Note: the PDK is modified. The flow below ran on IHP SG13G2 with a modified .lib file, in which the cells' delays, pin capacitances and power were randomly rescaled. The results are therefore not those of the original IHP SG13G2. The other PDK files (.lef, .gds, wire RC) are unchanged.

===== config.mk =====
export PLATFORM = ihp-sg13g2
export DESIGN_NAME = uart_tx_frame
export DESIGN_NICKNAME = d
export VERILOG_FILES = /design/src/rtl/uart_tx_frame.sv
export SDC_FILE = /design/constraint.sdc
export NUM_CORES = 1
export LEC_CHECK = 0
export ABC_CLOCK_PERIOD_IN_PS = 1640
export BUFFER_PORTS_ARGS = -buffer_cell sg13g2_buf_2
export CORE_UTILIZATION = 40
export CTS_CLUSTER_DIAMETER = 120
export CTS_CLUSTER_SIZE = 6
export DETAILED_ROUTE_END_ITERATION = 12
export HOLD_SLACK_MARGIN = 0.08
export LIB_FILES = /design/modified/sg13g2_stdcell_typ_1p20V_25C.lib
export SLEW_MARGIN = 20
export SYNTH_ARGS = -nofsm -noshare
export SYNTH_HDL_FRONTEND = slang
export SYNTH_SLANG_ARGS = --single-unit

===== constraint.sdc =====
create_clock -name clk -period 1.64 [get_ports clk]
set_input_delay 0.492 -clock clk [delete_from_list [all_inputs] [get_ports clk]]
set_output_delay 0.492 -clock clk [all_outputs]
set_load 0.03 [all_outputs]

===== src/rtl/uart_tx_frame.sv =====
// Parametrised UART transmitter: start bit, DATA_BITS data bits LSB first, optional parity, 1-2 stop bits.
// A valid/ready handshake accepts one word per frame, and an internal divider sets the bit period.
module uart_tx_frame #(
    parameter int CLKS_PER_BIT = 434,
    parameter int DATA_BITS    = 8,
    parameter int PARITY       = 0,
    parameter int STOP_BITS    = 1
) (
    input  logic                 clk,
    input  logic                 rst,
    input  logic                 sel,
    input  logic                 din_valid,
    input  logic [DATA_BITS-1:0] din,
    output logic                 din_ready,
    output logic                 tx,
    output logic                 tx_en,
    output logic [3:0]           bit_cnt,
    output logic                 done
);

    localparam int DIV_W      = $clog2(CLKS_PER_BIT);
    localparam int HAS_PAR    = (PARITY != 0) ? 1 : 0;
    localparam int FRAME_BITS = 1 + DATA_BITS + HAS_PAR + STOP_BITS;

    localparam logic [DIV_W-1:0] DIV_LAST  = DIV_W'(CLKS_PER_BIT - 1);
    localparam logic [3:0]       LAST_DATA = 4'(DATA_BITS);
    localparam logic [3:0]       LAST_BIT  = 4'(FRAME_BITS - 1);

    typedef enum logic [2:0] {
        S_IDLE,
        S_START,
        S_DATA,
        S_PARITY,
        S_STOP
    } state_t;

    state_t                 state_q, state_d;
    logic [DIV_W-1:0]       div_q, div_d;
    logic [DATA_BITS-1:0]   shift_q, shift_d;
    logic [3:0]             bit_cnt_q, bit_cnt_d;
    logic                   tx_q, tx_d;
    logic                   done_q, done_d;
    logic                   par_q, par_d;
    logic                   accept;

    assign din_ready = (state_q == S_IDLE) & sel & ~rst;
    assign accept    = din_valid & din_ready;

    assign tx      = tx_q;
    assign tx_en   = (state_q != S_IDLE);
    assign bit_cnt = bit_cnt_q;
    assign done    = done_q;

    // Parity is computed once at acceptance because the shift register is consumed as bits go out.
    always_comb begin
        state_d   = state_q;
        div_d     = div_q;
        shift_d   = shift_q;
        bit_cnt_d = bit_cnt_q;
        tx_d      = tx_q;
        par_d     = par_q;
        done_d    = 1'b0;

        case (state_q)
            S_IDLE: begin
                tx_d      = 1'b1;
                bit_cnt_d = 4'd0;
                div_d     = '0;
                if (accept) begin
                    state_d = S_START;
                    shift_d = din;
                    par_d   = (^din) ^ (PARITY == 2);
                    tx_d    = 1'b0;
                end
            end
            default: begin
                if (div_q == DIV_LAST) begin
                    div_d = '0;
                    case (state_q)
                        S_START: begin
                            state_d   = S_DATA;
                            tx_d      = shift_q[0];
                            shift_d   = shift_q >> 1;
                            bit_cnt_d = bit_cnt_q + 4'd1;
                        end
                        S_DATA: begin
                            bit_cnt_d = bit_cnt_q + 4'd1;
                            if (bit_cnt_q == LAST_DATA) begin
                                if (HAS_PAR != 0) begin
                                    state_d = S_PARITY;
                                    tx_d    = par_q;
                                end else begin
                                    state_d = S_STOP;
                                    tx_d    = 1'b1;
                                end
                            end else begin
                                tx_d    = shift_q[0];
                                shift_d = shift_q >> 1;
                            end
                        end
                        S_PARITY: begin
                            state_d   = S_STOP;
                            tx_d      = 1'b1;
                            bit_cnt_d = bit_cnt_q + 4'd1;
                        end
                        S_STOP: begin
                            tx_d = 1'b1;
                            if (bit_cnt_q == LAST_BIT) begin
                                state_d   = S_IDLE;
                                bit_cnt_d = 4'd0;
                                done_d    = 1'b1;
                            end else begin
                                bit_cnt_d = bit_cnt_q + 4'd1;
                            end
                        end
                        default: state_d = S_IDLE;
                    endcase
                end else begin
                    div_d = div_q + 1'b1;
                end
            end
        endcase
    end

    always_ff @(posedge clk) begin
        if (rst) begin
            state_q   <= S_IDLE;
            div_q     <= '0;
            shift_q   <= '0;
            bit_cnt_q <= 4'd0;
            tx_q      <= 1'b1;
            done_q    <= 1'b0;
            par_q     <= 1'b0;
        end else begin
            state_q   <= state_d;
            div_q     <= div_d;
            shift_q   <= shift_d;
            bit_cnt_q <= bit_cnt_d;
            tx_q      <= tx_d;
            done_q    <= done_d;
            par_q     <= par_d;
        end
    end

endmodule


===== ihp-sg13g2_excerpts/config.mk =====
# From ihp-sg13g2/config.mk (excerpt)
# The design's config.mk overrides what is set with ?=.
export DONT_USE_CELLS += \
sg13g2_lgcp_1 \
sg13g2_sighold \
sg13g2_slgcp_1 \
sg13g2_dfrbp_2
export IO_PLACER_V ?= Metal2
export IO_PLACER_H ?= Metal3
export CORE_MARGIN ?= 17.5
export PLACE_DENSITY ?= 0.65
export MIN_ROUTING_LAYER    ?= Metal2
export MAX_ROUTING_LAYER    ?= Metal5

===== ihp-sg13g2_excerpts/tech.lef =====
# From ihp-sg13g2/lef/sg13g2_tech.lef (excerpt)
LAYER Metal2
  TYPE ROUTING ;
  DIRECTION VERTICAL ;
  PITCH 0.48 ;
  WIDTH 0.20 ;
END Metal2
LAYER Metal3
  TYPE ROUTING ;
  DIRECTION HORIZONTAL ;
  PITCH 0.42 ;
  WIDTH 0.20 ;
END Metal3
LAYER Metal4
  TYPE ROUTING ;
  DIRECTION VERTICAL ;
  PITCH 0.48 ;
  WIDTH 0.20 ;
END Metal4
LAYER Metal5
  TYPE ROUTING ;
  DIRECTION HORIZONTAL ;
  PITCH 0.42 ;
  WIDTH 0.20 ;
END Metal5
# From ihp-sg13g2/lef/sg13g2_stdcell.lef (excerpt)
SITE CoreSite
  CLASS CORE ;
  SIZE 0.48 BY 3.78 ;
END CoreSite

===== ihp-sg13g2_excerpts/setRC.tcl =====
# From ihp-sg13g2/setRC.tcl (excerpt)
# Resistance in kohm and capacitance in pF, per um of wire. Final timing uses extracted values instead.
set_layer_rc -layer Metal2 -resistance 2.53519E-03 -capacitance 1.69121E-04
set_layer_rc -layer Metal3 -resistance 1.54329E-03 -capacitance 1.82832E-04
set_layer_rc -layer Metal4 -resistance 6.31424E-04 -capacitance 1.66454E-04
set_layer_rc -layer Metal5 -resistance 6.84051E-04 -capacitance 8.57431E-05
set_wire_rc -signal -resistance 2.07259E-03 -capacitance 1.73072E-04
set_wire_rc -clock -resistance 2.48603E-03 -capacitance 1.44812E-04

===== ihp-sg13g2_excerpts/modified/cells.lib =====
/* Modified .lib (not the original IHP SG13G2 values) */
/* An excerpt, not the whole library; the values are the modified ones that the flow read. It holds,
   for a selection of cell families, the type with the most instances after synthesis. Some cells of
   the worst setup path after synthesis are included. Some of that path's arcs have their delay
   table, with only the index points near the path's slews and loads. Of an arc's conditions, only
   those that set its delay on the path are kept. Further tables are examples, with their first few
   index points only. Everything else is left out. */
/* /design/modified/sg13g2_stdcell_typ_1p20V_25C.lib (modified) */
library (sg13g2_stdcell_typ_1p20V_25C) {
  delay_model : table_lookup;
  capacitive_load_unit (1,pf);
  leakage_power_unit : "1pW";
  time_unit : "1ns";
  voltage_unit : "1V";
  input_threshold_pct_fall : 50;
  input_threshold_pct_rise : 50;
  nom_voltage : 1.2;
  output_threshold_pct_fall : 50;
  output_threshold_pct_rise : 50;
  slew_lower_threshold_pct_fall : 20;
  slew_lower_threshold_pct_rise : 20;
  slew_upper_threshold_pct_fall : 80;
  slew_upper_threshold_pct_rise : 80;
  power_lut_template (POWER_7x7ds1) {
    variable_1 : input_transition_time;
    variable_2 : total_output_net_capacitance;
  }
  lu_table_template (TIMING_DELAY_7x7ds1) {
    variable_1 : input_net_transition;
    variable_2 : total_output_net_capacitance;
  }
  power_lut_template (passive_POWER_7x1ds1) {
    variable_1 : input_transition_time;
  }
  cell (sg13g2_a21oi_1) {
    area : 9.072;
    cell_leakage_power : 293.061;
    pin (Y) {
      direction : "output";
      function : "!((A1*A2)+B1)";
      timing () {
        related_pin : "A1";
        timing_sense : negative_unate;
        timing_type : combinational;
        cell_rise (TIMING_DELAY_7x7ds1) {
          index_1 ("0.0186, 0.0966");
          index_2 ("0.001, 0.0234, 0.039");
          values ( \
            "0.0356518, 0.135814, 0.204239", \
            "0.0552123, 0.160483, 0.22923" \
          );
        }
      }
    }
    pin (A1) {
      direction : "input";
      capacitance : 0.00367698;
    }
    pin (A2) {
      direction : "input";
      capacitance : 0.00372038;
    }
    pin (B1) {
      direction : "input";
      capacitance : 0.00351151;
    }
  }
  cell (sg13g2_a221oi_1) {
    area : 14.5152;
    pin (Y) {
      direction : "output";
      function : "!((A1*A2)+(B1*B2)+C1)";
      timing () {
        related_pin : "A1";
        timing_sense : negative_unate;
        timing_type : combinational;
        when : "(A2 * B1 * !B2 * !C1)";
        cell_rise (TIMING_DELAY_7x7ds1) {
          index_1 ("0.0186, 0.0966, 0.174");
          index_2 ("0.001, 0.0234");
          values ( \
            "0.0811604, 0.233586", \
            "0.102704, 0.256728", \
            "0.117656, 0.274172" \
          );
        }
      }
    }
    pin (A1) {
      direction : "input";
      capacitance : 0.00361919;
    }
    pin (A2) {
      direction : "input";
      capacitance : 0.00366301;
    }
    pin (B1) {
      direction : "input";
      capacitance : 0.00356793;
    }
    pin (B2) {
      direction : "input";
      capacitance : 0.00368512;
    }
    pin (C1) {
      direction : "input";
      capacitance : 0.0034842;
    }
  }
  cell (sg13g2_and3_1) {
    area : 12.7008;
    cell_leakage_power : 284.524;
    pin (X) {
      direction : "output";
      function : "(A*B*C)";
      timing () {
        related_pin : "A";
        timing_sense : positive_unate;
        timing_type : combinational;
        cell_rise (TIMING_DELAY_7x7ds1) {
          index_1 ("0.0186, 0.0966, 0.174");
          index_2 ("0.001, 0.0234");
          values ( \
            "0.0997894, 0.183714", \
            "0.135087, 0.219578", \
            "0.160782, 0.246977" \
          );
        }
      }
    }
    pin (A) {
      direction : "input";
      capacitance : 0.00251036;
    }
    pin (B) {
      direction : "input";
      capacitance : 0.00248927;
    }
    pin (C) {
      direction : "input";
      capacitance : 0.00249726;
    }
  }
  cell (sg13g2_buf_4) {
    area : 14.5152;
    pin (X) {
      direction : "output";
      function : "A";
      timing () {
        related_pin : "A";
        timing_sense : positive_unate;
        timing_type : combinational;
        cell_fall (TIMING_DELAY_7x7ds1) {
          index_1 ("0.0186, 0.0966");
          index_2 ("0.001, 0.0936, 0.156");
          values ( \
            "0.0543268, 0.110182, 0.140991", \
            "0.0868652, 0.143598, 0.174544" \
          );
        }
      }
    }
    pin (A) {
      direction : "input";
      capacitance : 0.00314683;
    }
  }
  cell (sg13g2_buf_8) {
    area : 23.5872;
    cell_leakage_power : 1516.99;
    pin (X) {
      direction : "output";
      function : "A";
      timing () {
        related_pin : "A";
        timing_sense : positive_unate;
        timing_type : combinational;
        cell_rise (TIMING_DELAY_7x7ds1) {
          index_1 ("0.174, 0.3294");
          index_2 ("0.001, 0.1872");
          values ( \
            "0.1029, 0.169003", \
            "0.133844, 0.20383" \
          );
        }
      }
    }
    pin (A) {
      direction : "input";
      capacitance : 0.00728091;
    }
  }
  cell (sg13g2_dfrbpq_1) {
    area : 48.9888;
    cell_leakage_power : 714.722;
    pin (Q) {
      direction : "output";
      function : "IQ";
      timing () {
        related_pin : "CLK";
        timing_sense : non_unate;
        timing_type : rising_edge;
        cell_rise (TIMING_DELAY_7x7ds1) {
          index_1 ("0.0186, 0.0966, 0.174");
          index_2 ("0.001, 0.0234, 0.039");
          values ( \
            "0.196953, 0.279161, 0.333739", \
            "0.244293, 0.327225, 0.381949", \
            "0.276636, 0.359415, 0.414125" \
          );
        }
      }
    }
    pin (CLK) {
      direction : "input";
      capacitance : 0.00335131;
      internal_power () {
        rise_power (passive_POWER_7x1ds1) {
          index_1 ("0.0186, 0.0966");
          values ( \
            "0.0114887, 0.0110869" \
          );
        }
      }
    }
    pin (D) {
      direction : "input";
      capacitance : 0.00171774;
    }
    pin (RESET_B) {
      direction : "input";
      capacitance : 0.00615486;
    }
    ff (IQ,IQN) {
      clear : "RESET_B'";
      clocked_on : "CLK";
      next_state : "D";
    }
  }
  cell (sg13g2_inv_1) {
    area : 5.4432;
    cell_leakage_power : 173.889;
    pin (Y) {
      direction : "output";
      function : "!(A)";
      timing () {
        related_pin : "A";
        timing_sense : negative_unate;
        timing_type : combinational;
        cell_rise (TIMING_DELAY_7x7ds1) {
          index_1 ("0.0186, 0.0966");
          index_2 ("0.001, 0.0234, 0.039");
          values ( \
            "0.0265285, 0.109517, 0.165297", \
            "0.0513851, 0.164319, 0.222321" \
          );
        }
      }
    }
    pin (A) {
      direction : "input";
      capacitance : 0.00266673;
    }
  }
  cell (sg13g2_mux2_2) {
    area : 19.9584;
    cell_leakage_power : 841.274;
    pin (X) {
      direction : "output";
      function : "(!S*A0)+(S*A1)";
      timing () {
        related_pin : "A0";
        timing_sense : positive_unate;
        timing_type : combinational;
        cell_rise (TIMING_DELAY_7x7ds1) {
          index_1 ("0.0186, 0.0966");
          index_2 ("0.001, 0.0468, 0.078");
          values ( \
            "0.0846107, 0.157696, 0.199256", \
            "0.120028, 0.193534, 0.235024" \
          );
        }
      }
      internal_power () {
        related_pin : "S";
        rise_power (POWER_7x7ds1) {
          index_1 ("0.0186, 0.0966, 0.174");
          index_2 ("0.001, 0.0468");
          values ( \
            "0.013859, 0.0146916", \
            "0.0138238, 0.0145975", \
            "0.0138872, 0.0144246" \
          );
        }
      }
    }
    pin (A0) {
      direction : "input";
      capacitance : 0.00249487;
    }
    pin (A1) {
      direction : "input";
      capacitance : 0.00258774;
    }
    pin (S) {
      direction : "input";
      capacitance : 0.00453796;
    }
  }
  cell (sg13g2_nand2b_1) {
    area : 9.072;
    cell_leakage_power : 253.377;
    pin (Y) {
      direction : "output";
      function : "!(!A_N*B)";
    }
    pin (A_N) {
      direction : "input";
      capacitance : 0.00224218;
    }
    pin (B) {
      direction : "input";
      capacitance : 0.00302537;
    }
  }
  cell (sg13g2_nand3_1) {
    area : 9.072;
    pin (Y) {
      direction : "output";
      function : "!(A*B*C)";
      timing () {
        related_pin : "C";
        timing_sense : negative_unate;
        timing_type : combinational;
        cell_fall (TIMING_DELAY_7x7ds1) {
          index_1 ("0.0186, 0.0966");
          index_2 ("0.001, 0.0234, 0.039");
          values ( \
            "0.0554366, 0.186738, 0.27688", \
            "0.0804061, 0.21705, 0.307675" \
          );
        }
      }
    }
    pin (A) {
      direction : "input";
      capacitance : 0.00287977;
    }
    pin (B) {
      direction : "input";
      capacitance : 0.00300949;
    }
    pin (C) {
      direction : "input";
      capacitance : 0.00297917;
    }
  }
  cell (sg13g2_nor2_1) {
    area : 7.2576;
    cell_leakage_power : 170.822;
    pin (Y) {
      direction : "output";
      function : "!(A+B)";
      internal_power () {
        related_pin : "B";
        rise_power (POWER_7x7ds1) {
          index_1 ("0.0186, 0.0966");
          index_2 ("0.001, 0.0234");
          values ( \
            "0.00223291, 0.00265055", \
            "0.00214952, 0.00239736" \
          );
        }
      }
    }
    pin (A) {
      direction : "input";
      capacitance : 0.00337515;
    }
    pin (B) {
      direction : "input";
      capacitance : 0.00324016;
    }
  }
  cell (sg13g2_nor2b_1) {
    area : 9.072;
    pin (Y) {
      direction : "output";
      function : "!(A+!B_N)";
      timing () {
        related_pin : "A";
        timing_sense : negative_unate;
        timing_type : combinational;
        cell_rise (TIMING_DELAY_7x7ds1) {
          index_1 ("0.0186, 0.0966, 0.174");
          index_2 ("0.001, 0.0234");
          values ( \
            "0.0264915, 0.126066", \
            "0.0436906, 0.15252", \
            "0.0529622, 0.177602" \
          );
        }
      }
    }
    pin (A) {
      direction : "input";
      capacitance : 0.00324506;
    }
    pin (B_N) {
      direction : "input";
      capacitance : 0.00251518;
    }
  }
  cell (sg13g2_o21ai_1) {
    area : 9.072;
    cell_leakage_power : 316.6;
    pin (Y) {
      direction : "output";
      function : "!((A1+A2)*B1)";
      timing () {
        related_pin : "A1";
        timing_sense : negative_unate;
        timing_type : combinational;
        cell_rise (TIMING_DELAY_7x7ds1) {
          index_1 ("0.0186, 0.0966");
          index_2 ("0.001, 0.0234, 0.039");
          values ( \
            "0.0461206, 0.154303, 0.228379", \
            "0.0657903, 0.176662, 0.250934" \
          );
        }
      }
    }
    pin (A1) {
      direction : "input";
      capacitance : 0.00286582;
    }
    pin (A2) {
      direction : "input";
      capacitance : 0.00283951;
    }
    pin (B1) {
      direction : "input";
      capacitance : 0.00272819;
    }
  }
  cell (sg13g2_or2_1) {
    area : 9.072;
    cell_leakage_power : 155.108;
    pin (X) {
      direction : "output";
      function : "(A+B)";
      timing () {
        related_pin : "A";
        timing_sense : positive_unate;
        timing_type : combinational;
        cell_rise (TIMING_DELAY_7x7ds1) {
          index_1 ("0.0186, 0.0966");
          index_2 ("0.001, 0.0234");
          values ( \
            "0.074404, 0.16149", \
            "0.12346, 0.211237" \
          );
        }
      }
    }
    pin (A) {
      direction : "input";
      capacitance : 0.00229594;
    }
    pin (B) {
      direction : "input";
      capacitance : 0.00213632;
    }
  }
  cell (sg13g2_tiehi) {
    area : 7.2576;
    cell_leakage_power : 121.358;
    pin (L_HI) {
      direction : "output";
      function : "1";
    }
  }
  cell (sg13g2_xor2_1) {
    area : 14.5152;
    cell_leakage_power : 510.095;
    pin (X) {
      direction : "output";
      function : "(A^B)";
      timing () {
        related_pin : "A";
        timing_sense : non_unate;
        timing_type : combinational;
        cell_rise (TIMING_DELAY_7x7ds1) {
          index_1 ("0.0186, 0.0966");
          index_2 ("0.001, 0.0234");
          values ( \
            "0.0546154, 0.17732", \
            "0.0812258, 0.208103" \
          );
        }
      }
    }
    pin (A) {
      direction : "input";
      capacitance : 0.00488348;
    }
    pin (B) {
      direction : "input";
      capacitance : 0.00436527;
    }
  }
}

The following results are with the modified .lib, not the original.
---- Use of the excerpt's cells after synthesis ----
instances and area
  cell              count  area (um^2)
  dfrbpq_1          26     1273.7
  nor2_1            15     108.9
  nand2b_1          12     108.9
  a21oi_1           10     90.7
  mux2_2            7      139.7
  xor2_1            7      101.6
  o21ai_1           6      54.4
  inv_1             6      32.7
  nand3_1           5      45.4
  nor2b_1           4      36.3
  buf_8             3      70.8
  a221oi_1          2      29.0
  and3_1            2      25.4
  or2_1             2      18.1
  buf_4             1      14.5
  tiehi             1      7.3
  other types (15)  42     515.3
  all cells         151    2672.6

---- Slew, load and delay along the worst setup path after synthesis ----
Ideal clock, no wire load.
start of the path
  path type ............................... input port to flip-flop
  arrival at the input port ............... 0.4920 ns
arcs
  cell      arc      transitions   slew at the input (ns)  fanout  load capacitance (pF)  cell delay (ns)  output arrival (ns)
  buf_4     A to X   fall to fall  0.0000                  7       0.0177                 0.0566           0.5486
  nor2b_1   A to Y   fall to rise  0.0244                  2       0.0057                 0.0486           0.5973
  nand3_1   C to Y   rise to fall  0.0496                  4       0.0124                 0.1334           0.7307
  a221oi_1  A1 to Y  fall to rise  0.1216                  7       0.0210                 0.2460           0.9767
  buf_8     A to X   rise to rise  0.2493                  10      0.0281                 0.1278           1.1045
  nand3_1   C to Y   rise to fall  0.0330                  1       0.0037                 0.0761           1.1806
  a21oi_1   A1 to Y  fall to rise  0.0549                  1       0.0017                 0.0480           1.2286
at the end point
  arrival time ............................ 1.2286 ns
  required time ........................... 1.4852 ns
  path slack .............................. 0.2566 ns

The following results are with the modified .lib, not the original.
==> results_tabular.tex <==
\begin{tabular}{lr}
\hline
Metric & Value \\
\hline
\multicolumn{2}{l}{\textbf{Drt}} \\
\quad Drt first-iter violations & 68 \\
\quad Top Metal Used & Metal4 \\
\quad Vias post-DR & 1,060 \\
\quad Routed wire length on Metal4 & 70 µm \\
\quad Number of search-and-repair iterations in the first detailed-routing pass & 4 \\
\quad Aggregate routed wire length & 3911 µm \\
\quad Antenna Violating Nets Remaining & 0 \\
\quad Length of routed wiring on Metal2 & 2379 µm \\
\quad WL Metal3 & 1461 µm \\
\quad Drc violations & 0 \\
\quad Vias per inst & 5.300 \\
\quad Per-cell routed wire length & 19.56 µm \\
\multicolumn{2}{l}{\textbf{Global route}} \\
\quad Global route overflow & 0 \\
\quad Number of global-route vias before repair & 1,133 \\
\quad Global-route total usage across every layer & 4.226\% \\
\quad Global-route wire length before repair & 6602 µm \\
\quad Number of antenna violations at the first check in global routing & 0 \\
\quad Maximum number of pins on one net before global-route repair & 9 \\
\multicolumn{2}{l}{\textbf{Yosys}} \\
\quad Total of warnings raised by yosys & 1 \\
\quad Leading register cell type out of synthesis & dfrbpq\_1 \\
\quad Instance count of the mapped netlist & 151 \\
\quad Average cell area after synthesis & 17.70 µm² \\
\quad Netlist Area Pre-Place & 2673 µm² \\
\quad Largest cells by area after synthesis & dfrbpq\_1 (48\%), mux2\_2 (5.2\%), nor2\_1 (4.1\%) \\
\quad Proportion of synthesized chip area in sequential cells & 47.66\% \\
\quad Number of unique standard cell types used by synthesis & 31 \\
\quad Area leader, netlist & dfrbpq\_1 \\
\quad Synthesized flop and latch total & 26 \\
\quad Top-area cell type share of the netlist area & 47.66\% \\
\multicolumn{2}{l}{\textbf{STA}} \\
\quad Total negative slack & 0 ns \\
\quad Max-fanout violation count & 0 \\
\quad Total count of hold-check failures in the final report & 0 \\
\quad Worst clock skew on the final layout & 0.002970 ns \\
\quad Relative max-transition margin & 91.66\% \\
\quad Setup-violating endpoint count in the final report & 0 \\
\quad Setup repair after global routing missed its margin & no \\
\quad Post-route clock period utilization & 84.25\% \\
\quad Shortest period the worst path allows & 1.382 ns \\
\quad Top achievable clock speed & 723.7 MHz \\
\quad Number of max-slew violations in the final report & 0 \\
\quad Final Worst Setup Slack & 0.2583 ns \\
\quad Transition time at the pin with the least slew margin & 0.2091 ns \\
\multicolumn{2}{l}{\textbf{Layout}} \\
\quad Sequential cell area & 1274 µm² \\
\quad Number of nets in the final layout & 212 \\
\quad Footprint of the multi-input gates & 1154 µm² \\
\quad Share of post-route cells with drive strength above 1 & 17.00\% \\
\quad Final-layout fill cell count & 408 \\
\quad Area Overhead vs Synth & 11.27\% \\
\quad Final cell utilization of the core & 46.18\% \\
\quad Antenna diode count & 0 \\
\quad Final non-filler cell total & 200 \\
\multicolumn{2}{l}{\textbf{Clock tree}} \\
\quad CTS tree & done \\
\quad Count of H-tree levels built during CTS & 2 \\
\quad Clock slew seen by the registers of the worst setup and hold paths & 0.05 ns \\
\quad \# clock sinks & 26 \\
\quad Root Driver & buf\_4 \\
\quad Buffers from clock root to sink, at most & 2 \\
\quad Clock latency on the worst-skew pair & 0.17 ns \\
\quad Hold Buf Count CTS & 0 \\
\quad Number of gates resized after CTS & 0 \\
\quad Buffer count from post-CTS setup fixing & 0 \\
\quad Total CTS buffers & 5 \\
\multicolumn{2}{l}{\textbf{Worst setup path}} \\
\quad Worst path required time & 1.15 ns \\
\quad Slowest library cell on the worst path & dfrbpq\_1 \\
\quad Crit path kind & flip-flop to output pin \\
\quad Crit start category & flip-flop \\
\quad Max FO, Critical Path & 8 \\
\quad Critical path buffer and inverter count & 2 \\
\quad Worst setup EP type & output pin \\
\quad Critical Path Max Stage Delay & 0.32 ns \\
\quad Dominant delay contributor by cell family on the critical path & flip-flops \\
\quad Arrival @ worst endpoint & 0.89 ns \\
\quad Ordered cell list for the critical path & nor3\_2, inv\_1, buf\_2 \\
\multicolumn{2}{l}{\textbf{Pwr}} \\
\quad Power density relative to cell area & 447.7 nW/µm² \\
\quad PnR Total Power & 1331 µW \\
\quad Leakage component of the power & 0.4630 µW \\
\quad Maximum vdd ir drop & 2.600 mV \\
\multicolumn{2}{l}{\textbf{Floorplanning}} \\
\quad I/O Pins & 20 \\
\quad Placement Rows & 21 \\
\quad Initial Util & 41.50\% \\
\quad Well tap count & 0 \\
\quad Core area & 6439 µm² \\
\quad Width of the die & 116.7 µm \\
\quad Total Die Area & 13,630 µm² \\
\quad DIE HEIGHT & 116.7 µm \\
\multicolumn{2}{l}{\textbf{Placement}} \\
\quad Detailed-placement wirelength estimate & 3070 µm \\
\quad IO Port Bufs & 19 \\
\quad Placer's final routability congestion estimate & 0.4682 \\
\quad Worst setup slack after placement & 0.1753 ns \\
\quad Number of placed instances, taps included & 193 \\
\multicolumn{2}{l}{\textbf{Min path}} \\
\quad Worst min-delay path category & flip-flop to flip-flop \\
\multicolumn{2}{l}{\textbf{Run status}} \\
\quad Status & finished, final reports clean \\
\multicolumn{2}{l}{\textbf{Flow run}} \\
\quad Maximum Capacitance Violations & 0 \\
\hline
\end{tabular}
[layer usage]
layer,global-route usage [%],up-vias
Metal1,-,597
Metal4,0,0
Metal5,0,-
Metal2,12.11,449
Metal3,5.674,14
[state kept, by name, summed over array words and instances (netlist names)]
name and count:
bit_cnt 4, div_q 9, done 1, shift_q 8, state_q 3, tx 1
[kinds of logic after synthesis]
family | Yosys count | synth area share (%)
xor gates and xnor gates | 13 | 7.060
DFF | 26 | 47.66
buffers and inverters | 15 | 8.893
AOI/OAI and AO/OA | 20 | 7.468
other | 1 | 0.2716
and+or+nand+nor | 68 | 22.74
muxes | 8 | 5.906
[layout make-up]
type | count | area share [%]
clock buffers | 7 | 3.417
inverters | 6 | 1.098
multi-input cells | 109 | 38.80
flip-flops and latches | 26 | 42.83
tie cells | 26 | 6.345
repair buffers | 26 | 7.505
[cell usage in the layout, fill, tap and decap left out, types with 2 or more instances in the layout]
master    instances
buf_2            19
a21oi_1          10
inv_1             6
xnor2_1           6
a21o_1            2
buf_1             7
nor2_1           15
xor2_1            7
or2_1             2
o21ai_1           6
a221oi_1          2
tiehi            26
mux2_2            7
nand4_1           4
and2_1            2
dfrbpq_1         26
nand2b_1         12
and3_1            2
nor2b_1           4
nand3_1           5
nor3_1            6
nand2_1          11
buf_4             7
[synth_stat cells, drive strengths merged (2+ instances only)]
| cell | number |
|---|---|
| nand2b | 12 |
| a21o | 2 |
| or2 | 2 |
| inv | 6 |
| and3 | 2 |
| xor2 | 7 |
| nor3 | 7 |
| nand4 | 4 |
| o21ai | 6 |
| nand3 | 5 |
| a21oi | 10 |
| xnor2 | 6 |
| mux2 | 8 |
| nor2 | 15 |
| dfrbpq | 26 |
| a221oi | 2 |
| nand2 | 11 |
| and2 | 2 |
| buf | 8 |
| nor2b | 4 |
[power by group]
group | switching (µW) | internal, µW | total (µW)
sequential | 5.45 | 900 | 906
clock | 149 | 195 | 344
combinational | 39.1 | 42.6 | 81.8
total | 194 | 1140 | 1330
[per-stage QoR]
stage / cell area (µm²) / hold slack [ns]
after floorplan: 2854 / 0.3150
after global placement: 2872 / 0.3322
after detailed placement: 2872 / 0.3374
after CTS: 2974 / 0.3552
after global routing: 2974 / 0.3661
final: 2974 / 0.3503
[worst min-delay path: stages, from the launching register on]
cell	delay (ns)
dfrbpq_1	0.23
nand2b_1	0.04
a21oi_1	0.04
[path summary, 6_finish.rpt]
path	endpoint	from	slack (ns)	depth (start not counted)
worst max-delay path	tx_en	state_q[0]$_SDFFE_PP0P_	0.26	3
worst min-delay path	shift_q[5]$_SDFFE_PP0P_	shift_q[5]$_SDFFE_PP0P_	0.35	2
worst min register to register	shift_q[5]$_SDFFE_PP0P_	shift_q[5]$_SDFFE_PP0P_	0.35	2
worst max register to register	shift_q[7]$_SDFFE_PP0P_	state_q[0]$_SDFFE_PP0P_	0.29	7
Power figures use the tool's default switching activity.
